This design was run with modified .lib files in place of the original ASAP7 PDK's. Gate delays, capacitances and power were changed (see the excerpt below), so these are not the results of the original ASAP7. The PDK's .lef, .gds and wire RC files are unchanged.

$ cat src/rtl/rotary_pkg.sv
// Shared definitions for the rotary counter: acceleration FSM states and
// the encoding used to carry the turning direction between blocks.
package rotary_pkg;

  typedef enum logic [1:0] {
    IDLE  = 2'd0,
    TRACK = 2'd1,
    FAST  = 2'd2
  } accel_state_t;

  localparam logic DIR_LEFT  = 1'b0;
  localparam logic DIR_RIGHT = 1'b1;

endpackage

$ cat src/rtl/rotary_accel.sv
// Acceleration tracker for the rotary counter: a gap timer and a streak
// counter drive an IDLE/TRACK/FAST FSM that selects the step size for the
// current detent. Compiled into the top only with ROTARY_COUNTER_ACCEL_EN.
//
// Handshake: i_det is a one-cycle qualifier; i_dir is only meaningful while
// i_det is high. There is no back-pressure; every qualified detent is taken.
module rotary_accel
  import rotary_pkg::*;
#(
  parameter int ACCEL_WINDOW = 1000,
  parameter int ACCEL_COUNT  = 4,
  parameter int ACCEL_STEP   = 4,
  parameter int STEP_W       = 9
) (
  input  logic              i_clk,
  input  logic              i_rst_n,
  input  logic              i_det,
  input  logic              i_dir,
  input  logic              i_abort,
  output logic [STEP_W-1:0] o_step
);

  localparam int TW = $clog2(ACCEL_WINDOW + 1);
  localparam int SW = $clog2(ACCEL_COUNT + 1);

  accel_state_t  r_state;
  logic          r_dir;
  logic [SW-1:0] r_streak;
  logic [TW-1:0] r_timer;

  logic w_fast_gap;
  logic w_same_dir;
  logic w_timeout;

  assign w_fast_gap = (r_timer < TW'(ACCEL_WINDOW));
  assign w_same_dir = (i_dir == r_dir);
  assign w_timeout  = (r_timer == TW'(ACCEL_WINDOW));

  // Step for the detent being applied this cycle: large only when already
  // FAST and still turning the same way; a reversal always steps by one.
  always_comb begin
    o_step = STEP_W'(1);
    if (r_state == FAST && w_same_dir) begin
      o_step = STEP_W'(ACCEL_STEP);
    end
  end

  // FSM, streak and gap timer; the timer saturates at the window length.
  always_ff @(posedge i_clk or negedge i_rst_n) begin
    if (!i_rst_n) begin
      r_state  <= IDLE;
      r_dir    <= DIR_LEFT;
      r_streak <= '0;
      r_timer  <= '0;
    end else if (i_abort) begin
      r_state  <= IDLE;
      r_streak <= '0;
      r_timer  <= '0;
    end else if (i_det) begin
      r_timer <= '0;
      r_dir   <= i_dir;
      if (r_state == IDLE) begin
        r_state  <= TRACK;
        r_streak <= SW'(1);
      end else if (w_same_dir && w_fast_gap) begin
        if (r_state == TRACK) begin
          if (int'(r_streak) + 1 >= ACCEL_COUNT) begin
            r_state  <= FAST;
            r_streak <= SW'(ACCEL_COUNT);
          end else begin
            r_streak <= r_streak + SW'(1);
          end
        end
      end else begin
        r_state  <= TRACK;
        r_streak <= SW'(1);
      end
    end else begin
      if (!w_timeout) begin
        r_timer <= r_timer + TW'(1);
      end
      if (r_state != IDLE && w_timeout) begin
        r_state  <= IDLE;
        r_streak <= '0;
      end
    end
  end

endmodule

$ cat src/rtl/rotary_counter.sv
// Rotary position counter: detent pulses move a bounded position that
// either saturates or wraps, with synchronous clear and clamped load.
// Optional acceleration (larger steps on fast same-direction turning) is
// enabled by defining ROTARY_COUNTER_ACCEL_EN.
module rotary_counter
  import rotary_pkg::*;
#(
  parameter int WIDTH        = 8,
  parameter int MIN_VALUE    = 0,
  parameter int MAX_VALUE    = 255,
  parameter int INIT_VALUE   = 0,
  parameter int WRAP         = 0,
  parameter int ACCEL_WINDOW = 1000,
  parameter int ACCEL_COUNT  = 4,
  parameter int ACCEL_STEP   = 4
) (
  input  logic             clock,
  input  logic             reset,
  input  logic             rotary_left,
  input  logic             rotary_right,
  input  logic             clear,
  input  logic             load,
  input  logic [WIDTH-1:0] load_value,
  output logic [WIDTH-1:0] value,
  output logic             changed,
  output logic             at_min,
  output logic             at_max
);

  // One extra bit so sums and differences never overflow before clamping.
  localparam int XW = WIDTH + 1;
  localparam logic [XW-1:0] MIN_X   = XW'(MIN_VALUE);
  localparam logic [XW-1:0] MAX_X   = XW'(MAX_VALUE);
  localparam logic [XW-1:0] INIT_X  = XW'(INIT_VALUE);
  localparam logic [XW-1:0] RANGE_X = XW'(MAX_VALUE - MIN_VALUE + 1);
  localparam logic [XW-1:0] ONE_X   = XW'(1);

  logic [WIDTH-1:0] r_value;
  logic             r_changed;
  logic             r_at_min;
  logic             r_at_max;

  logic          w_det;
  logic          w_dir;
  logic [XW-1:0] w_step;
  logic [XW-1:0] w_cur;
  logic [XW-1:0] w_ld;
  logic [XW-1:0] w_up;
  logic [XW-1:0] w_dn_lim;
  logic [XW-1:0] w_next;

  // A detent is exactly one of the two pulses; both together are ignored.
  assign w_det = rotary_left ^ rotary_right;
  assign w_dir = rotary_right ? DIR_RIGHT : DIR_LEFT;

`ifdef ROTARY_COUNTER_ACCEL_EN
  rotary_accel #(
    .ACCEL_WINDOW (ACCEL_WINDOW),
    .ACCEL_COUNT  (ACCEL_COUNT),
    .ACCEL_STEP   (ACCEL_STEP),
    .STEP_W       (XW)
  ) u_accel (
    .i_clk   (clock),
    .i_rst_n (reset),
    .i_det   (w_det),
    .i_dir   (w_dir),
    .i_abort (clear | load),
    .o_step  (w_step)
  );
`else
  assign w_step = ONE_X;
`endif

  assign w_cur    = {1'b0, r_value};
  assign w_ld     = {1'b0, load_value};
  assign w_up     = w_cur + w_step;
  assign w_dn_lim = MIN_X + w_step;

  // Next position: clear beats load beats detent; out-of-range results
  // clamp or wrap modulo the range size.
  always_comb begin
    w_next = w_cur;
    if (clear) begin
      w_next = INIT_X;
    end else if (load) begin
      if (w_ld < MIN_X) begin
        w_next = MIN_X;
      end else if (w_ld > MAX_X) begin
        w_next = MAX_X;
      end else begin
        w_next = w_ld;
      end
    end else if (w_det) begin
      if (w_dir == DIR_RIGHT) begin
        if (w_up > MAX_X) begin
          w_next = (WRAP != 0) ? MIN_X + ((w_up - MAX_X - ONE_X) % RANGE_X) : MAX_X;
        end else begin
          w_next = w_up;
        end
      end else begin
        if (w_cur < w_dn_lim) begin
          w_next = (WRAP != 0) ? MAX_X - ((w_dn_lim - w_cur - ONE_X) % RANGE_X) : MIN_X;
        end else begin
          w_next = w_cur - w_step;
        end
      end
    end
  end

  // Position register with its change strobe and bound flags.
  always_ff @(posedge clock or negedge reset) begin
    if (!reset) begin
      r_value   <= INIT_X[WIDTH-1:0];
      r_changed <= 1'b0;
      r_at_min  <= (INIT_X == MIN_X);
      r_at_max  <= (INIT_X == MAX_X);
    end else begin
      r_value   <= w_next[WIDTH-1:0];
      r_changed <= (w_next != w_cur);
      r_at_min  <= (w_next == MIN_X);
      r_at_max  <= (w_next == MAX_X);
    end
  end

  assign value   = r_value;
  assign changed = r_changed;
  assign at_min  = r_at_min;
  assign at_max  = r_at_max;

endmodule

$ cat config.mk
export PLATFORM = asap7
export DESIGN_NAME = rotary_counter
export DESIGN_NICKNAME = d
export VERILOG_FILES = /design/src/rtl/rotary_pkg.sv /design/src/rtl/rotary_accel.sv /design/src/rtl/rotary_counter.sv
export SDC_FILE = /design/constraint.sdc
export NUM_CORES = 1
export LEC_CHECK = 0
export ABC_CLOCK_PERIOD_IN_PS = 1265
export BC_NLDM_LIB_FILES = /design/modified/asap7sc7p5t_AO_RVT_FF_nldm_211120.lib /design/modified/asap7sc7p5t_INVBUF_RVT_FF_nldm_220122.lib /design/modified/asap7sc7p5t_OA_RVT_FF_nldm_211120.lib /design/modified/asap7sc7p5t_SIMPLE_RVT_FF_nldm_211120.lib /design/modified/asap7sc7p5t_SEQ_RVT_FF_nldm_220123.lib
export CAP_MARGIN = 40
export CORE_UTILIZATION = 29
export CORNER = BC
export DETAILED_ROUTE_END_ITERATION = 8
export DONT_BUFFER_PORTS = 1
export PLACE_DENSITY_LB_ADDON = 0.25
export SYNTH_ARGS = -nofsm -noshare
export SYNTH_HDL_FRONTEND = slang
export SYNTH_SLANG_ARGS = --single-unit
$ cat constraint.sdc
# times in ps, capacitances in fF
create_clock -name clock -period 1265 [get_ports clock]
set_clock_uncertainty 10 [all_clocks]
set_input_delay 63.25 -clock clock [delete_from_list [all_inputs] [get_ports clock]]
set_output_delay 63.25 -clock clock [all_outputs]
set_load 1 [all_outputs]
$ cat asap7_excerpts/config.mk
# Some lines of asap7/config.mk
# The design's config.mk overrides what is set with ?=.
export DONT_USE_CELLS          = *x1p*_ASAP7* *xp*_ASAP7*
export DONT_USE_CELLS          += SDF* ICG*
export MIN_ROUTING_LAYER       ?= M2
export MIN_CLK_ROUTING_LAYER   ?= M4
export MAX_ROUTING_LAYER       ?= M7
$ cat asap7_excerpts/tech.lef
# Some lines of asap7/lef/asap7_tech_1x_201209.lef
LAYER M1
  TYPE ROUTING ;
  DIRECTION VERTICAL ;
  PITCH 0.036 ;
  WIDTH 0.018 ;
END M1
LAYER M2
  TYPE ROUTING ;
  DIRECTION HORIZONTAL ;
  WIDTH 0.018 ;
  PITCH 0.045 0.036 ;
END M2
LAYER M3
  TYPE ROUTING ;
  DIRECTION VERTICAL ;
  PITCH 0.036 ;
  WIDTH 0.018 ;
END M3
LAYER M4
  TYPE ROUTING ;
  DIRECTION HORIZONTAL ;
  PITCH 0.048 ;
  WIDTH 0.024 ;
END M4
LAYER M5
  TYPE ROUTING ;
  DIRECTION VERTICAL ;
  PITCH 0.048 ;
  WIDTH 0.024 ;
END M5
LAYER M6
  TYPE ROUTING ;
  DIRECTION HORIZONTAL ;
  PITCH 0.064 ;
  WIDTH 0.032 ;
END M6
LAYER M7
  TYPE ROUTING ;
  DIRECTION VERTICAL ;
  PITCH 0.064 ;
  WIDTH 0.032 ;
  TYPE ROUTING ;
  DIRECTION VERTICAL ;
END M7
# Some lines of asap7/lef/asap7sc7p5t_28_R_1x_220121a.lef
SITE asap7sc7p5t
  CLASS CORE ;
  SIZE 0.054 BY 0.270 ;
END asap7sc7p5t
$ cat asap7_excerpts/setRC.tcl
# Some lines of asap7/setRC.tcl
# kohm/um and fF/um, for estimates until the routed wires are extracted.
set_layer_rc -layer M2 -resistance 4.62311E-02 -capacitance 1.84542E-01
set_layer_rc -layer M3 -resistance 3.63251E-02 -capacitance 1.53955E-01
set_layer_rc -layer M4 -resistance 2.03083E-02 -capacitance 1.89434E-01
set_layer_rc -layer M5 -resistance 1.93005E-02 -capacitance 1.71593E-01
set_layer_rc -layer M6 -resistance 1.18619E-02 -capacitance 1.76146E-01
set_layer_rc -layer M7 -resistance 1.25311E-02 -capacitance 1.47030E-01
set_wire_rc -signal -resistance 3.23151E-02 -capacitance 1.73323E-01
set_wire_rc -clock -resistance 5.13971E-02 -capacitance 1.44549E-01
$ cat asap7_excerpts/modified/cells.lib
/* modified .lib: these are not the original PDK's values */
/* An excerpt, not the whole library; the values are the modified ones that the flow read. Cells:
   for some kinds of gate, the type with the most total area after synthesis (run 1). It also covers
   part of the worst setup path after layout (run 1). Some of that path's arcs have their delay
   table, with only the index points near the path's slews and loads. Where several tables fit an
   arc's edges, the slowest sets its delay; tables that set no delay on this path are left out.
   Further tables are examples, with their first few index points only. Units and nominal
   conditions, the same in each file, are given once. Everything else is left out. */
/* /design/modified/asap7sc7p5t_AO_RVT_FF_nldm_211120.lib (modified) */
library (asap7sc7p5t_AO_RVT_FF_nldm_211120) {
  delay_model : table_lookup;
  capacitive_load_unit (1,ff);
  leakage_power_unit : "1pW";
  time_unit : "1ps";
  voltage_unit : "1V";
  nom_voltage : 0.77;
  lu_table_template (delay_template_7x7_x1) {
    variable_1 : input_net_transition;
    variable_2 : total_output_net_capacitance;
  }
  cell (AO21x1_ASAP7_75t_R) {
    area : 0.08748;
    leakage_power () {
      value : 78.7345;
    }
    pin (Y) {
      direction : output;
      function : "(A1 * A2) + (B)";
    }
    pin (A1) {
      direction : input;
      capacitance : 0.669609;
      rise_capacitance : 0.669609;
      fall_capacitance : 0.660525;
    }
    pin (A2) {
      direction : input;
      capacitance : 0.684907;
      rise_capacitance : 0.684907;
      fall_capacitance : 0.684721;
    }
    pin (B) {
      direction : input;
      capacitance : 0.68522;
      rise_capacitance : 0.676963;
      fall_capacitance : 0.68522;
    }
  }
  cell (AO32x1_ASAP7_75t_R) {
    area : 0.11664;
    pin (Y) {
      direction : output;
      function : "(A1 * A2 * A3) + (B1 * B2)";
      timing () {
        related_pin : "B1";
        timing_sense : positive_unate;
        timing_type : combinational;
        when : "(A1 * A2 * !A3 * B2)";
        cell_rise (delay_template_7x7_x1) {
          index_1 ("20, 40");
          index_2 ("0.72, 1.44");
          values ( \
            "33.3766, 37.7798", \
            "39.8891, 44.3963" \
          );
        }
      }
    }
    pin (A1) {
      direction : input;
      capacitance : 0.600408;
      rise_capacitance : 0.595116;
      fall_capacitance : 0.600408;
    }
    pin (A2) {
      direction : input;
      capacitance : 0.507316;
      rise_capacitance : 0.507316;
      fall_capacitance : 0.503699;
    }
    pin (A3) {
      direction : input;
      capacitance : 0.558844;
      rise_capacitance : 0.558844;
      fall_capacitance : 0.554939;
    }
    pin (B1) {
      direction : input;
      capacitance : 0.524782;
      rise_capacitance : 0.523972;
      fall_capacitance : 0.524782;
    }
    pin (B2) {
      direction : input;
      capacitance : 0.478536;
      rise_capacitance : 0.478536;
      fall_capacitance : 0.472991;
    }
  }
}
/* /design/modified/asap7sc7p5t_INVBUF_RVT_FF_nldm_220122.lib (modified) */
library (asap7sc7p5t_INVBUF_RVT_FF_nldm_211120) {
  lu_table_template (delay_template_7x7_x1) {
    variable_1 : input_net_transition;
    variable_2 : total_output_net_capacitance;
  }
  cell (BUFx6f_ASAP7_75t_R) {
    area : 0.1458;
    leakage_power () {
      value : 169.605;
    }
    pin (Y) {
      direction : output;
      function : "A";
      timing () {
        related_pin : "A";
        timing_sense : positive_unate;
        timing_type : combinational;
        cell_rise (delay_template_7x7_x1) {
          index_1 ("5, 10, 20");
          index_2 ("2.88, 5.76");
          values ( \
            "13.9745, 16.0979", \
            "15.944, 18.0566", \
            "19.113, 21.2501" \
          );
        }
      }
    }
    pin (A) {
      direction : input;
      capacitance : 1.21318;
      rise_capacitance : 1.21318;
      fall_capacitance : 1.20995;
    }
  }
  cell (INVx1_ASAP7_75t_R) {
    area : 0.04374;
    leakage_power () {
      value : 21.2005;
    }
    pin (Y) {
      direction : output;
      function : "!A";
      timing () {
        related_pin : "A";
        timing_sense : negative_unate;
        timing_type : combinational;
        cell_rise (delay_template_7x7_x1) {
          index_1 ("5, 10, 20");
          index_2 ("0.72, 1.44, 2.88");
          values ( \
            "6.84692, 9.45037, 14.5483", \
            "8.79538, 11.6673, 16.7423", \
            "11.5528, 15.3676, 21.3788" \
          );
        }
      }
    }
    pin (A) {
      direction : input;
      capacitance : 0.656367;
      rise_capacitance : 0.656331;
      fall_capacitance : 0.656367;
    }
  }
}
/* /design/modified/asap7sc7p5t_OA_RVT_FF_nldm_211120.lib (modified) */
library (asap7sc7p5t_OA_RVT_FF_nldm_211120) {
  lu_table_template (delay_template_7x7_x1) {
    variable_1 : input_net_transition;
    variable_2 : total_output_net_capacitance;
  }
  power_lut_template (power_template_7x7_x1) {
    variable_1 : input_transition_time;
    variable_2 : total_output_net_capacitance;
  }
  cell (OA21x2_ASAP7_75t_R) {
    area : 0.10206;
    leakage_power () {
      value : 91.1626;
    }
    pin (Y) {
      direction : output;
      function : "(A1 * B) + (A2 * B)";
      internal_power () {
        related_pin : "B";
        when : "(!A1 * A2)";
        rise_power (power_template_7x7_x1) {
          index_1 ("5, 10");
          index_2 ("1.44, 2.88");
          values ( \
            "0.210045, 0.219765", \
            "0.204337, 0.213413" \
          );
        }
      }
    }
    pin (A1) {
      direction : input;
      capacitance : 0.476135;
      rise_capacitance : 0.469792;
      fall_capacitance : 0.476135;
    }
    pin (A2) {
      direction : input;
      capacitance : 0.499337;
      rise_capacitance : 0.499337;
      fall_capacitance : 0.499284;
    }
    pin (B) {
      direction : input;
      capacitance : 0.489967;
      rise_capacitance : 0.489967;
      fall_capacitance : 0.484524;
    }
  }
  cell (OA31x2_ASAP7_75t_R) {
    area : 0.2187;
    pin (Y) {
      direction : output;
      function : "(A1 * B1) + (A2 * B1) + (A3 * B1)";
      timing () {
        related_pin : "A1";
        timing_sense : positive_unate;
        timing_type : combinational;
        cell_rise (delay_template_7x7_x1) {
          index_1 ("5, 10, 20, 40");
          index_2 ("2.88, 5.76, 11.52");
          values ( \
            "29.3255, 35.0698, 45.1774", \
            "30.9668, 36.7014, 46.807", \
            "34.5901, 40.3001, 50.4311", \
            "41.3039, 46.7914, 56.9741" \
          );
        }
      }
    }
    pin (A1) {
      direction : input;
      capacitance : 0.752181;
      rise_capacitance : 0.738223;
      fall_capacitance : 0.752181;
    }
    pin (A2) {
      direction : input;
      capacitance : 0.755498;
      rise_capacitance : 0.743246;
      fall_capacitance : 0.755498;
    }
    pin (A3) {
      direction : input;
      capacitance : 0.892191;
      rise_capacitance : 0.892191;
      fall_capacitance : 0.890967;
    }
    pin (B1) {
      direction : input;
      capacitance : 0.428246;
      rise_capacitance : 0.428246;
      fall_capacitance : 0.422453;
    }
  }
}
/* /design/modified/asap7sc7p5t_SIMPLE_RVT_FF_nldm_211120.lib (modified) */
library (asap7sc7p5t_SIMPLE_RVT_FF_nldm_250407) {
  lu_table_template (delay_template_7x7) {
    variable_1 : input_net_transition;
    variable_2 : total_output_net_capacitance;
  }
  power_lut_template (power_template_7x7) {
    variable_1 : input_transition_time;
    variable_2 : total_output_net_capacitance;
  }
  cell (AND4x1_ASAP7_75t_R) {
    area : 0.10206;
    cell_leakage_power : 35.2924;
    leakage_power () {
      value : 35.2924;
    }
    pin (Y) {
      direction : output;
      function : "(A * B * C * D)";
    }
    pin (A) {
      direction : input;
      capacitance : 0.62471;
      rise_capacitance : 0.623569;
      fall_capacitance : 0.62471;
    }
    pin (B) {
      direction : input;
      capacitance : 0.583166;
      rise_capacitance : 0.583166;
      fall_capacitance : 0.57315;
    }
    pin (C) {
      direction : input;
      capacitance : 0.581505;
      rise_capacitance : 0.581505;
      fall_capacitance : 0.5706;
    }
    pin (D) {
      direction : input;
      capacitance : 0.598553;
      rise_capacitance : 0.598553;
      fall_capacitance : 0.586956;
    }
  }
  cell (AND4x2_ASAP7_75t_R) {
    area : 0.11664;
    pin (Y) {
      direction : output;
      function : "(A * B * C * D)";
      timing () {
        related_pin : "A";
        timing_sense : positive_unate;
        timing_type : combinational;
        cell_rise (delay_template_7x7) {
          index_1 ("80, 160");
          index_2 ("1.44, 2.88, 5.76, 11.52");
          values ( \
            "74.3549, 80.5393, 90.6658, 107.954", \
            "92.8241, 99.2479, 109.46, 126.588" \
          );
        }
      }
    }
    pin (A) {
      direction : input;
      capacitance : 0.624006;
      rise_capacitance : 0.62298;
      fall_capacitance : 0.624006;
    }
    pin (B) {
      direction : input;
      capacitance : 0.58296;
      rise_capacitance : 0.58296;
      fall_capacitance : 0.57258;
    }
    pin (C) {
      direction : input;
      capacitance : 0.580799;
      rise_capacitance : 0.580799;
      fall_capacitance : 0.570083;
    }
    pin (D) {
      direction : input;
      capacitance : 0.597643;
      rise_capacitance : 0.597643;
      fall_capacitance : 0.586027;
    }
  }
  cell (NAND2x1_ASAP7_75t_R) {
    area : 0.08748;
    cell_leakage_power : 73.753;
    leakage_power () {
      value : 73.753;
    }
    pin (Y) {
      direction : output;
      function : "(!A) + (!B)";
      timing () {
        related_pin : "A";
        timing_sense : negative_unate;
        timing_type : combinational;
        cell_rise (delay_template_7x7) {
          index_1 ("5, 10, 20");
          index_2 ("0.72, 1.44");
          values ( \
            "10.159, 12.7819", \
            "12.3061, 14.9447", \
            "16.1055, 19.2451" \
          );
        }
      }
    }
    pin (A) {
      direction : input;
      capacitance : 0.938713;
      rise_capacitance : 0.938713;
      fall_capacitance : 0.90942;
    }
    pin (B) {
      direction : input;
      capacitance : 0.940078;
      rise_capacitance : 0.938678;
      fall_capacitance : 0.940078;
    }
  }
  cell (NOR2x1_ASAP7_75t_R) {
    area : 0.08748;
    cell_leakage_power : 24.3126;
    leakage_power () {
      value : 24.3126;
    }
    pin (Y) {
      direction : output;
      function : "(!A * !B)";
      timing () {
        related_pin : "A";
        timing_sense : negative_unate;
        timing_type : combinational;
        cell_rise (delay_template_7x7) {
          index_1 ("5, 10");
          index_2 ("0.72, 1.44, 2.88");
          values ( \
            "7.89409, 10.0919, 14.3906", \
            "9.31204, 11.58, 15.9002" \
          );
        }
      }
    }
    pin (A) {
      direction : input;
      capacitance : 1.02407;
      rise_capacitance : 0.989585;
      fall_capacitance : 1.02407;
    }
    pin (B) {
      direction : input;
      capacitance : 1.03794;
      rise_capacitance : 1.03794;
      fall_capacitance : 1.0361;
    }
  }
  cell (OR3x1_ASAP7_75t_R) {
    area : 0.08748;
    cell_leakage_power : 58.9734;
    leakage_power () {
      value : 58.9734;
    }
    pin (Y) {
      direction : output;
      function : "(A) + (B) + (C)";
    }
    pin (A) {
      direction : input;
      capacitance : 0.764823;
      rise_capacitance : 0.764823;
      fall_capacitance : 0.763386;
    }
    pin (B) {
      direction : input;
      capacitance : 0.717429;
      rise_capacitance : 0.703708;
      fall_capacitance : 0.717429;
    }
    pin (C) {
      direction : input;
      capacitance : 0.756134;
      rise_capacitance : 0.740801;
      fall_capacitance : 0.756134;
    }
  }
  cell (OR4x1_ASAP7_75t_R) {
    area : 0.10206;
    pin (Y) {
      direction : output;
      function : "(A) + (B) + (C) + (D)";
      timing () {
        related_pin : "A";
        timing_sense : positive_unate;
        timing_type : combinational;
        cell_fall (delay_template_7x7) {
          index_1 ("20, 40");
          index_2 ("0.72, 1.44");
          values ( \
            "40.9806, 45.5929", \
            "48.8332, 53.6082" \
          );
        }
      }
    }
    pin (A) {
      direction : input;
      capacitance : 0.768608;
      rise_capacitance : 0.768608;
      fall_capacitance : 0.766795;
    }
    pin (B) {
      direction : input;
      capacitance : 0.717965;
      rise_capacitance : 0.704508;
      fall_capacitance : 0.717965;
    }
    pin (C) {
      direction : input;
      capacitance : 0.716431;
      rise_capacitance : 0.701609;
      fall_capacitance : 0.716431;
    }
    pin (D) {
      direction : input;
      capacitance : 0.737618;
      rise_capacitance : 0.721504;
      fall_capacitance : 0.737618;
    }
  }
  cell (TIEHIx1_ASAP7_75t_R) {
    area : 0.04374;
    cell_leakage_power : 0.492962;
    leakage_power () {
      value : 0.492962;
    }
    pin (H) {
      direction : output;
      function : "1";
    }
  }
  cell (XNOR2x2_ASAP7_75t_R) {
    area : 0.16038;
    cell_leakage_power : 91.0754;
    leakage_power () {
      value : 91.0754;
    }
    pin (Y) {
      direction : output;
      function : "(A * B) + (!A * !B)";
      timing () {
        related_pin : "B";
        timing_sense : negative_unate;
        timing_type : combinational;
        when : "!A";
        cell_fall (delay_template_7x7) {
          index_1 ("10, 20, 40");
          index_2 ("1.44, 2.88, 5.76");
          values ( \
            "38.3825, 42.2411, 48.5741", \
            "41.2289, 45.0893, 51.4367", \
            "45.1668, 48.9918, 55.2847" \
          );
        }
      }
      internal_power () {
        related_pin : "B";
        rise_power (power_template_7x7) {
          index_1 ("5, 10");
          index_2 ("1.44, 2.88");
          values ( \
            "1.16595, 1.18435", \
            "1.15481, 1.17211" \
          );
        }
      }
    }
    pin (A) {
      direction : input;
      capacitance : 1.26622;
      rise_capacitance : 1.25872;
      fall_capacitance : 1.26622;
    }
    pin (B) {
      direction : input;
      capacitance : 1.18678;
      rise_capacitance : 1.18678;
      fall_capacitance : 1.07431;
    }
  }
}
/* /design/modified/asap7sc7p5t_SEQ_RVT_FF_nldm_220123.lib (modified) */
library (asap7sc7p5t_SEQ_RVT_FF_nldm_220123) {
  lu_table_template (delay_template_7x7) {
    variable_1 : input_net_transition;
    variable_2 : total_output_net_capacitance;
  }
  power_lut_template (passive_power_template_7x1) {
    variable_1 : input_transition_time;
  }
  cell (DFFASRHQNx1_ASAP7_75t_R) {
    area : 0.37908;
    leakage_power () {
      value : 116.309;
    }
    pin (QN) {
      direction : output;
      function : "IQN";
      timing () {
        related_pin : "CLK";
        timing_sense : non_unate;
        timing_type : rising_edge;
        cell_rise (delay_template_7x7) {
          index_1 ("10, 20, 40");
          index_2 ("5.76, 11.52");
          values ( \
            "101.792, 130.997", \
            "106.59, 135.784", \
            "113.541, 142.724" \
          );
        }
      }
    }
    pin (CLK) {
      direction : input;
      capacitance : 0.553467;
      rise_capacitance : 0.553467;
      fall_capacitance : 0.553254;
      internal_power () {
        when : "(!D * !RESETN * !SETN * !QN)";
        rise_power (passive_power_template_7x1) {
          index_1 ("5, 10, 20");
          values ( \
            "0.217425, 0.214279, 0.211232" \
          );
        }
      }
    }
    pin (D) {
      direction : input;
      capacitance : 0.685772;
      rise_capacitance : 0.685772;
      fall_capacitance : 0.682562;
    }
    pin (RESETN) {
      direction : input;
      capacitance : 0.8832;
      rise_capacitance : 0.8832;
      fall_capacitance : 0.880333;
    }
    pin (SETN) {
      direction : input;
      capacitance : 1.28091;
      rise_capacitance : 1.27832;
      fall_capacitance : 1.28091;
    }
    ff (IQN,IQNN) {
      clear : "!SETN";
      clocked_on : "CLK";
      next_state : "!D";
      preset : "!RESETN";
    }
  }
}
The following results are with the modified .lib, not the original.
=== Cells and area after synthesis (run 1), for the excerpt's cell types ===
{| class="wikitable"
|+ Instances and area
! library cell !! count !! area (um^2)
|-
| DFFASRHQNx1 || 11 || 4.170
|-
| OA21x2 || 15 || 1.531
|-
| XNOR2x2 || 6 || 0.962
|-
| BUFx6f || 5 || 0.729
|-
| INVx1 || 16 || 0.700
|-
| AND4x1 || 6 || 0.612
|-
| OR3x1 || 7 || 0.612
|-
| OR4x1 || 5 || 0.510
|-
| AO21x1 || 5 || 0.437
|-
| OA31x2 || 2 || 0.437
|-
| AND4x2 || 3 || 0.350
|-
| NOR2x1 || 4 || 0.350
|-
| NAND2x1 || 3 || 0.262
|-
| AO32x1 || 1 || 0.117
|-
| TIEHIx1 || 1 || 0.044
|-
| types not in the excerpt (22) || 51 || 6.065
|-
| total || 141 || 17.890
|}

=== Slew, load and delay along the final worst setup path (run 1) ===
Loads are pin plus wire capacitance. Wire resistance can move a delay away from a plain table lookup.

* Path type: reg2reg
* Launch clock arrival: 37.9 ps

{| class="wikitable"
|+ Arcs
! library cell !! arc !! transitions !! input wire delay (ps) !! input transition (ps) !! load capacitance (fF) !! cell delay (ps)
|-
| DFFASRHQNx1 || CLK->QN || rise->rise || 0.0 || 20.6 || 9.91 || 126.8
|-
| AND4x2 || A->Y || rise->rise || 2.0 || 125.0 || 4.25 || 95.7
|-
| AND4x2 || D->Y || rise->rise || 0.5 || 43.1 || 3.06 || 63.0
|-
| AO32x1 || B1->Y || rise->rise || 0.3 || 36.1 || 0.90 || 39.7
|-
| OA31x2 || A1->Y || rise->rise || 0.1 || 18.3 || 4.05 || 35.8
|-
| XNOR2x2 || B->Y || rise->fall || 1.0 || 22.6 || 0.68 || 39.7
|-
| OR5x1 || D->Y || fall->fall || 0.0 || 13.0 || 1.21 || 55.6
|-
| OR4x1 || A->Y || fall->fall || 0.2 || 22.7 || 0.82 || 42.6
|}

* Arrival time: 541.1 ps
* Data required time: 1287.3 ps
* Setup slack: 746.3 ps

The following results are with the modified .lib, not the original.
==> results of run 1 <==
==> per-stage QoR <==
stage               power, mW  utilization (%)  std cells  area, um2  hold slack, ps
floorplan              0.0247                -        151       18.3            7.60
global placement       0.0239             30.8        189       18.1            15.5
detailed placement     0.0239             30.8        189       18.1            16.9
CTS                    0.0335             31.5        194       18.5          0.0367
global route           0.0348             31.6        195       18.6            10.7
finish                 0.0335             31.6        195       18.6            12.7
==> state kept, by name, indices dropped and copies added, names as in the netlist <==
register  flops
at_max        1
changed       1
value         8
at_min        1
==> power by group through the flow <==
stage | sequential [mW] | clock (mW) | combinational, mW
CTS | 0.00928 | 0.00935 | 0.0148
finish | 0.00927 | 0.00932 | 0.0149
global route | 0.00944 | 0.00981 | 0.0155
global placement | 0.00945 | 0 | 0.0145
floorplan | 0.00730 | 0 | 0.0175
detailed placement | 0.00946 | 0 | 0.0145
==> final cells by class <==
| class | instances | share of cell area [%] |
|---|---|---|
| clock buffer | 4 | 1.73 |
| inverter | 16 | 3.76 |
| multi-input combinational | 95 | 59.9 |
| sequential | 11 | 22.4 |
| tap | 56 | 8.78 |
| tie | 11 | 2.59 |
| timing repair buffer | 2 | 0.784 |
==> logic make-up (layout without fill, tap and decap cells) <==
family / Yosys count / after routing
AO/OA/AOI/OAI: 42 / 42
other: 1 / 11
XOR/XNOR: 9 / 9
buffers and inverters: 34 / 22
flip-flops: 11 / 11
AND/OR/NAND/NOR: 44 / 44
==> layer usage <==
metal,vias up,track usage [%],share of wire (%)
M7,-,0,0
M5,0,1.65,4.8
M4,21,2.16,10
M3,104,10.4,50
M1,484,-,-
M2,721,10.5,35
M6,0,0,0
==> critical path, cell delays in order (launching register included) <==
cell and delay [ps]:
DFFASRHQNx1 127, AND4x2 96, AND4x2 63, AO32x1 40
OA31x2 36, XNOR2x2 40, OR5x1 56, OR4x1 43
==> synth_stat cells (2+ instances only) <==
| cell | n |
|---|---|
| NOR2x1 | 4 |
| XNOR2x1 | 3 |
| AO221x1 | 2 |
| NOR3x1 | 2 |
| OR4x1 | 5 |
| AND4x2 | 3 |
| BUFx4f | 3 |
| OAI21x1 | 6 |
| AND4x1 | 6 |
| OR2x2 | 2 |
| AND2x2 | 4 |
| OR3x1 | 7 |
| BUFx3 | 2 |
| NAND2x1 | 3 |
| AND3x1 | 5 |
| OR5x1 | 2 |
| INVx1 | 16 |
| OA31x2 | 2 |
| AO21x1 | 5 |
| XNOR2x2 | 6 |
| BUFx6f | 5 |
| OA21x2 | 15 |
| DFFASRHQNx1 | 11 |
| AOI211x1 | 2 |
| BUFx2 | 8 |
==> timing repair <==
item,4_1_cts,5_1_grt
setup endpoints to repair,0,0
hold buffers,1,1
endpoints found under the hold margin,11,10
==> worst max path at each step <==
stage | to | startpoint | depth (start not counted) | slack (ps)
finish | changed | value[0] | 7 | 746
global placement | changed | value[0] | 7 | 753
detailed placement | changed | value[0] | 7 | 753
global route | changed | value[0] | 7 | 735
CTS | changed | value[0] | 7 | 748
floorplan | changed | value[0] | 8 | 827
==> summary.md, run 1 <==
| Metric | Value |
|---|---|
| Switch share | `between 40% and 50%` |
| Compound-Gate Fraction of Synth Area | `slightly below 30%` |
| Largest net degree at the start of global routing | `13` |
| CTS clock-pin slew for the worst setup and hold paths | `21 ps` |
| Cells after Synth | `approximately 140` |
| Setup TNS | `0 ps` |
| Worst vdd ir | `0.478 mV` |
| Tcrit/Tclk final | `between 40% and 50%` |
| Core Rows | `28` |
| Most frequent cells in the layout | `INVx1, OA21x2, DFFASRHQNx1, TIEHIx1, OR3x1` |
| Adder-Cell Fraction of Synth Area | `0%` |
| M2 WL | `138 um` |
| Pins Over Slew Limit | `0` |
| CTS tree | `done` |
| ANT cells | `0` |
| Asr flop ratio synth | `100%` |
| Die area | `around 97 um2` |
| Switching power | `between 10 and 15 uW` |
| Critical Path AT | `~540 ps` |
| H-tree depth | `1` |
| Placer Congestion | `0.494` |
| First-pass GRT wire length | `624 um` |
| HPWL after DPL | `between 300 and 400 um` |
| Final setup fails | `0` |
| Area leader, netlist | `DFFASRHQNx1` |
| Commonest non-fill, non-tap cell in the layout | `INVx1` |
| Fillers | `roughly 290` |
| R2R depth | `7` |
| Yosys top cell area share | `between 20% and 30%` |
| Worst min-delay path startpoint | `load` |
| DRT iter0 DRCs | `34` |
| Clock latency on the worst-skew pair | `39 ps` |
| Root buf cell | `BUFx2` |
| Yosys reg bits | `11` |
| Pwr per Cell Area | `approximately 1800 nW/um2` |
| Die Y | `between 9 and 10 um` |
| Post-route DRC | `0` |
| CP max FO | `10` |
| Setup crit start kind | `flop` |
| M4 WL | `between 40 and 50 um` |
| Number of global-route vias before repair | `1198` |
| Initial core utilization | `roughly 30%` |
| Synth area leaders | `DFFASRHQNx1, OA21x2, XNOR2x2, BUFx6f, INVx1` |
| Multi-input gate area | `11.1 um2` |
| Total gr overflow | `0` |
| CTS Buf Count | `3` |
| Cell Area, Synth | `approximately 18 um2` |
| CTS resizes | `0` |
| Drt total wl | `397 um` |
| Clk network pwr share | `27.8%` |
| Post-layout nets | `between 150 and 200` |
| Worst r2r src | `value[0]` |
| Clock Path Buffers | `2` |
| Leak | `6.18 nW` |
| Core area | `roughly 59 um2` |
| R2R setup slack | `~750 ps` |
| Warnings, synthesis | `1` |
| Pint | `18.5 uW` |
| Status | `complete, no violations` |
| Layout area overhead | `3.91%` |
| Storage element area | `between 4 and 5 um2` |
| Max-slew headroom at the worst pin | `58.4%` |
| Max Fclk | `just under 2000 MHz` |
| Yosys cell types | `37` |
| Flop pwr share | `around 28%` |
| GRT Util Overall | `under 10%` |
| Data required, critical path | `around 1300 ps` |
| Worst R2R End | `changed` |
| Via density | `6.82` |
| Final worst setup slack | `746 ps` |
| Postcts setup bufs | `0` |
| Post-synthesis xor/xnor area fraction | `under 10%` |
| First-pass detailed-route iteration total | `2` |
| DP Worst Slack | `between 700 and 800 ps` |
| Final Hold Viols | `0` |
| CP Capture Type | `flop` |
| Die X | `between 9 and 10 um` |
| Sequential cell area fraction in the yosys report | `23.3%` |
| Syn Area/Cell | `between 0.1 and 0.15 um2` |
| Clock sink count | `11` |
| Largest family of logic cells by synthesized area | `compound AO/OA/AOI/OAI gates` |
| RSZ-0062 raised after global routing | `false` |
| Ys flop type | `DFFASRHQNx1` |
| Slew of the pin with the lowest slew margin | `133 ps` |
| # IOs | `25` |
| M3 wire len | `between 150 and 200 um` |
| Hold endpoint | `value[7]` |
| Fin crit period | `around 520 ps` |
| Post-DRT Antenna Nets | `0` |
| Max-cap violations | `0` |
| Share of cells above drive strength 1 | `30.9%` |
| I/O Buffers | `0` |
| Logic pwr share | `between 40% and 50%` |
| Wire per inst | `2.04 um` |
| Worst Hold Class | `in -> reg` |
| Simple-gate share of the synthesized area | `24.2%` |
| Vias after detailed routing | `between 1000 and 1500` |
| Crit Path Category | `reg -> reg` |
| Hold-critical path depth | `1` |
Power figures use the tool's default switching activity.
==> inputs of run 2 (changes only) <==
--- a/config.mk
+++ b/config.mk
@@ -5,7 +5,7 @@
 export SDC_FILE = /design/constraint.sdc
 export NUM_CORES = 1
 export LEC_CHECK = 0
-export ABC_CLOCK_PERIOD_IN_PS = 1265
+export ABC_CLOCK_PERIOD_IN_PS = 540
 export BC_NLDM_LIB_FILES = /design/modified/asap7sc7p5t_AO_RVT_FF_nldm_211120.lib /design/modified/asap7sc7p5t_INVBUF_RVT_FF_nldm_220122.lib /design/modified/asap7sc7p5t_OA_RVT_FF_nldm_211120.lib /design/modified/asap7sc7p5t_SIMPLE_RVT_FF_nldm_211120.lib /design/modified/asap7sc7p5t_SEQ_RVT_FF_nldm_220123.lib
 export CAP_MARGIN = 40
 export CORE_UTILIZATION = 29
==> constraint.sdc (replaced) <==
# times in ps, capacitances in fF
create_clock -name clock -period 540 [get_ports clock]
set_clock_uncertainty 10 [all_clocks]
set_input_delay 27 -clock clock [delete_from_list [all_inputs] [get_ports clock]]
set_output_delay 27 -clock clock [all_outputs]
set_load 1 [all_outputs]
The following results are with the modified .lib, not the original.
==> summary.md, run 2 (synthesis gave the netlist of run 1 again) <==
| Metric | Value |
|---|---|
| Max-slew headroom at the worst pin | `66.8% (+8.5 points)` |
| First-pass GRT wire length | `665 um (+6.6%)` |
| Largest net degree at the start of global routing | `12 (-1)` |
| DP Worst Slack | `74.7 ps (-678 ps)` |
| Fin crit period | `475 ps (-44.1 ps)` |
| Postcts setup bufs | `0 (unchanged)` |
| Multi-input gate area | `11.1 um2 (unchanged)` |
| Clock latency on the worst-skew pair | `37 ps (-2 ps)` |
| First-pass detailed-route iteration total | `2 (unchanged)` |
| Max-cap violations | `0 (unchanged)` |
| Setup crit start kind | `flop` |
| Die Y | `9.85 um (unchanged)` |
| Setup TNS | `0 ps (unchanged)` |
| Number of global-route vias before repair | `1364 (+14%)` |
| Data required, critical path | `545 ps (-743 ps)` |
| Status | `complete, no violations` |
| Final Hold Viols | `0 (unchanged)` |
| Finished Layout Cells | `214 (+9.7%)` |
| Fillers | `295 (+1.0%)` |
| Leak | `6.96 nW (+13%)` |
| Critical Path AT | `479 ps (-62 ps)` |
| GRT Util Overall | `5.39% (+0.30 points)` |
| RSZ-0062 raised after global routing | `false` |
| Placer Congestion | `0.485 (-1.8%)` |
| Tcrit/Tclk final | `87.9% (+47 points)` |
| CP bufs+invs | `1 (+1)` |
| CTS clock-pin slew for the worst setup and hold paths | `20 ps (about the same)` |
| # IOs | `25 (unchanged)` |
| Clock Path Buffers | `2 (unchanged)` |
| CTS Buf Count | `3 (unchanged)` |
| R2R setup slack | `65 ps (-681 ps)` |
| Post-DRT Antenna Nets | `0 (unchanged)` |
| Worst vdd ir | `0.584 mV (+22%)` |
| Layout area overhead | `12.2%` |
| Slowest stage delay, CP | `100 ps (-27 ps)` |
| CP max FO | `6 (-4)` |
| HPWL after DPL | `337 um (+7.6%)` |
| Core Rows | `28 (unchanged)` |
| Die X | `9.85 um (unchanged)` |
| Worst hold slack | `3.89 ps (-8.83 ps)` |
| Wire per inst | `1.99 um (-2.2%)` |
| Final worst setup slack | `65.3 ps (-681 ps)` |
| Die area | `97.1 um2 (unchanged)` |
| Clock sink count | `11 (unchanged)` |
| Final setup fails | `0 (unchanged)` |
| Most frequent cells in the layout | `BUFx2, INVx1, OA21x2` |
| Crit Path Category | `reg -> reg` |
| Slew of the pin with the lowest slew margin | `106 ps (-27.1 ps)` |
| Initial core utilization | `30.4% (unchanged)` |
| Pwr per Cell Area | `4030 nW/um2 (+120%)` |
| Drt total wl | `426 um (+7.3%)` |
| DRT iter0 DRCs | `8 (-76%)` |
| Critical-path cell list | `BUFx3, AND4x2, AOI211x1, AO221x1, AO21x1, OA211x2, OR4x1, NOR3x1` |
| Share of cells above drive strength 1 | `39.2% (+8.3 points)` |
| Slowest stage cell, crit path | `DFFASRHQNx1` |
| CP Capture Type | `flop` |
| Commonest non-fill, non-tap cell in the layout | `BUFx2` |
| Post-route DRC | `0 (unchanged)` |
| Pins Over Slew Limit | `0 (unchanged)` |
| Storage element area | `4.17 um2 (unchanged)` |
| Total gr overflow | `0 (unchanged)` |
| Worst Hold Class | `in -> reg` |
| Vias after detailed routing | `1419 (+6.7%)` |
| I/O Buffers | `0 (unchanged)` |
| Top delay family on crit path | `compound AO/OA/AOI/OAI gates` |
| ANT cells | `0 (unchanged)` |
| Core area | `58.8 um2 (unchanged)` |
| Max Fclk | `2110 MHz (+9.3%)` |
| Via density | `6.63 (-2.8%)` |
| CTS tree | `done` |
| Root buf cell | `BUFx2` |
| H-tree depth | `1 (unchanged)` |
| Post-layout nets | `173 (+12%)` |
| Largest register FFs | `8 (unchanged)` |
| Dpl cells | `196 (+3.7%)` |
-- run 2: path summary, 6_finish.rpt --
check | cells after the start | endpoint | startpoint
max in group asynchronous | 4 | at_min | reset
min | 2 | value[3] | load_value[3]
max | 8 | at_min | value[3]
min in group asynchronous | 4 | value[1] | reset
max reg2reg | 8 | at_min | value[3]
min reg2reg | 3 | value[5] | value[5]
-- run 2: layout make-up --
type	count	share of cell area, %
well taps	56	8.13
clock buffers	4	1.60
multi-input cells	95	55.5
repair buffers	21	8.13
flip-flops and latches	11	20.8
inverters	16	3.49
tie cells	11	2.40
-- run 2: metal layers --
| metal | wire (um) | vias to the layer above | GRT usage, % |
|---|---|---|---|
| M7 | 0 | - | 0 |
| M6 | 0 | 0 | 0 |
| M5 | 20 | 0 | 1.99 |
| M4 | 36 | 15 | 1.54 |
| M3 | 211 | 88 | 11.1 |
| M2 | 157 | 792 | 11.4 |
| M1 | - | 524 | - |
-- run 2: through the flow --
step           power, mW  util [%]  cell area, um2
5_1_grt           0.0844      34.2            20.1
4_1_cts           0.0812      34.2            20.1
3_5_place_dp      0.0577      31.9            18.7
3_3_place_gp      0.0576      31.9            18.7
2_1_floorplan     0.0580         -            18.3
6_report          0.0809      34.2            20.1
-- run 2: power by group --
group | total [mW] | leakage (nW) | internal, mW | switching, mW
registers | 0.0178 | 0.740 | 0.0157 | 0.00204
clock network | 0.0204 | 0.134 | 0.00989 | 0.0105
logic | 0.0428 | 6.09 | 0.0200 | 0.0228
total | 0.0809 | 6.96 | 0.0456 | 0.0353
-- run 2: what timing repair did --
item / in CTS / in global routing
hold buffers: 14 / 0
resized for setup: 0 / 0
endpoints found under the hold margin: 20 / 0
setup endpoints to repair: 0 / 0
==> inputs of run 3 (changes only) <==
--- a/config.mk
+++ b/config.mk
@@ -13,6 +13,7 @@
 export DETAILED_ROUTE_END_ITERATION = 8
 export DONT_BUFFER_PORTS = 1
 export PLACE_DENSITY_LB_ADDON = 0.25
+export RECOVER_POWER = 100
 export SYNTH_ARGS = -nofsm -noshare
 export SYNTH_HDL_FRONTEND = slang
 export SYNTH_SLANG_ARGS = --single-unit
The following results are with the modified .lib, not the original.
==> summary.md, run 3 (synthesis gave the netlist of run 1 again) <==
| Metric | Value |
|---|---|
| Worst vdd ir | `0.584 mV (about the same)` |
| Die Y | `9.85 um (unchanged)` |
| CP max FO | `6 (unchanged)` |
| Worst hold slack | `4.29 ps (+0.400 ps)` |
| Largest register FFs | `8 (unchanged)` |
| Share of cells above drive strength 1 | `39.2% (unchanged)` |
| HPWL after DPL | `337 um (unchanged)` |
| ANT cells | `0 (unchanged)` |
| Tcrit/Tclk final | `88.7% (+0.76 points)` |
| Slew of the pin with the lowest slew margin | `106 ps (+0.00415 ps)` |
| Initial core utilization | `30.4% (unchanged)` |
| Placer Congestion | `0.485 (unchanged)` |
| Die X | `9.85 um (unchanged)` |
| First-pass GRT wire length | `665 um (unchanged)` |
| Critical Path AT | `484 ps (+4 ps)` |
| Pwr per Cell Area | `4020 nW/um2 (-0.24%)` |
| Commonest non-fill, non-tap cell in the layout | `BUFx2` |
| Number of global-route vias before repair | `1364 (unchanged)` |
| Final Hold Viols | `0 (unchanged)` |
| Core area | `58.8 um2 (unchanged)` |
| CP bufs+invs | `1 (unchanged)` |
| Worst Hold Class | `in -> reg` |
| Setup TNS | `0 ps (unchanged)` |
| CTS resizes | `0 (unchanged)` |
| Root buf cell | `BUFx2` |
| Vias after detailed routing | `1414 (-0.35%)` |
| CTS tree | `done` |
| Core Rows | `28 (unchanged)` |
| H-tree depth | `1 (unchanged)` |
| Critical-path cell list | `BUFx2, AND4x2, AOI211x1, AO221x1, AO21x1, OA211x2, OR4x1, NOR3x1` |
| Fillers | `298 (+1.0%)` |
| Max Fclk | `2090 MHz (-0.86%)` |
| Post-DRT Antenna Nets | `0 (unchanged)` |
| Wire per inst | `1.99 um (-0.23%)` |
| Largest net degree at the start of global routing | `12 (unchanged)` |
| Postcts setup bufs | `0 (unchanged)` |
| CTS Buf Count | `3 (unchanged)` |
| I/O Buffers | `0 (unchanged)` |
| Post-route DRC | `0 (unchanged)` |
| Final setup fails | `0 (unchanged)` |
| RSZ-0062 raised after global routing | `false` |
| GRT Util Overall | `5.39% (unchanged)` |
| Leak | `6.82 nW (-2.1%)` |
| Top delay family on crit path | `compound AO/OA/AOI/OAI gates` |
| Slowest stage delay, CP | `99 ps (about the same)` |
| Clock latency on the worst-skew pair | `37 ps (about the same)` |
| Total gr overflow | `0 (unchanged)` |
| Crit Path Category | `reg -> reg` |
| Setup crit start kind | `flop` |
| First-pass detailed-route iteration total | `2 (unchanged)` |
| Final Util | `34.0% (-0.17 points)` |
| Drt total wl | `425 um (-0.23%)` |
| Status | `complete, no violations` |
| Clock sink count | `11 (unchanged)` |
| Die area | `97.1 um2 (unchanged)` |
| Slowest stage cell, crit path | `DFFASRHQNx1` |
| DRT iter0 DRCs | `4 (-4)` |
| Fin crit period | `479 ps (+4.11 ps)` |
| Pins Over Slew Limit | `0 (unchanged)` |
| Max-cap violations | `0 (unchanged)` |
| Most frequent cells in the layout | `BUFx2, INVx1, OA21x2` |
| # IOs | `25 (unchanged)` |
| CP Capture Type | `flop` |
| CTS clock-pin slew for the worst setup and hold paths | `20 ps (about the same)` |
| Clock Path Buffers | `2 (unchanged)` |
| Post-layout nets | `173 (unchanged)` |
| Via density | `6.61 (-0.35%)` |
| Max-slew headroom at the worst pin | `66.8% (about the same)` |
| Dpl cells | `196 (unchanged)` |
| Data required, critical path | `545 ps (about the same)` |
| Finished Layout Cells | `214 (unchanged)` |
| Layout area overhead | `11.7%` |
==> run 3: changes by cell type in the layout (fill, tap and decap cells not counted) <==
cell	before	now
BUFx3	7	0
BUFx2	17	24
==> run 3: layer usage <==
metal  track usage [%]  part of all wire (%)  routed length, um
M2                11.4                    37                157
M3                11.1                    50                211
M4                1.54                   8.5                 36
M5                1.99                   4.7                 20
M6                   0                     0                  0
M7                   0                     0                  0
==> run 3: stage by stage <==
step                area, um2  total power, mW  setup slack, ps
floorplan                18.3           0.0580              102
global placement         18.7           0.0576             75.8
detailed placement       18.7           0.0577             74.7
CTS                      20.1           0.0812             67.8
global route             20.0           0.0838             51.9
finish                   20.0           0.0803             61.2
==> run 3: final timing paths <==
path / start / to / slack [ps] / cells after the start
worst min register to register: value[3] / changed / 116 / 2
worst min-delay path: load_value[3] / value[3] / 4 / 2
worst max-delay path: value[3] / at_min / 61 / 8
max in group asynchronous: reset / at_min / 465 / 4
min in group asynchronous: reset / value[1] / 10 / 4
worst max register to register: value[3] / at_min / 61 / 8
==> run 3: repair_timing <==
action / in CTS / in global routing
hold buffers: 14 / 0
hold endpoints to repair: 20 / 0
endpoints found under the setup margin: 0 / 0
==> run 3: layout make-up <==
class                   instances  area, um2  share of cell area (%)
inverters                      16      0.700                    3.50
flip-flops and latches         11       4.17                    20.9
multi-input cells              95       11.1                    55.8
clock buffers                   4      0.321                    1.61
well taps                      56       1.63                    8.18
repair buffers                 21       1.53                    7.66
tie cells                      11      0.481                    2.41
==> run 3: worst register-to-register path: cells and delay by family, from the launching register on <==
| family | cells | stage delay [ps] |
|---|---|---|
| compound gates | 4 | 188 |
| buf+inv | 1 | 36 |
| simple gates | 3 | 123 |
| flops | 1 | 99 |
==> run 3: where the power goes <==
group / leakage [nW] / internal (mW) / switching, mW
sequential: 0.740 / 0.0157 / 0.00197
combinational: 5.94 / 0.0195 / 0.0228
clock: 0.134 / 0.00989 / 0.0105
total: 6.82 / 0.0451 / 0.0352
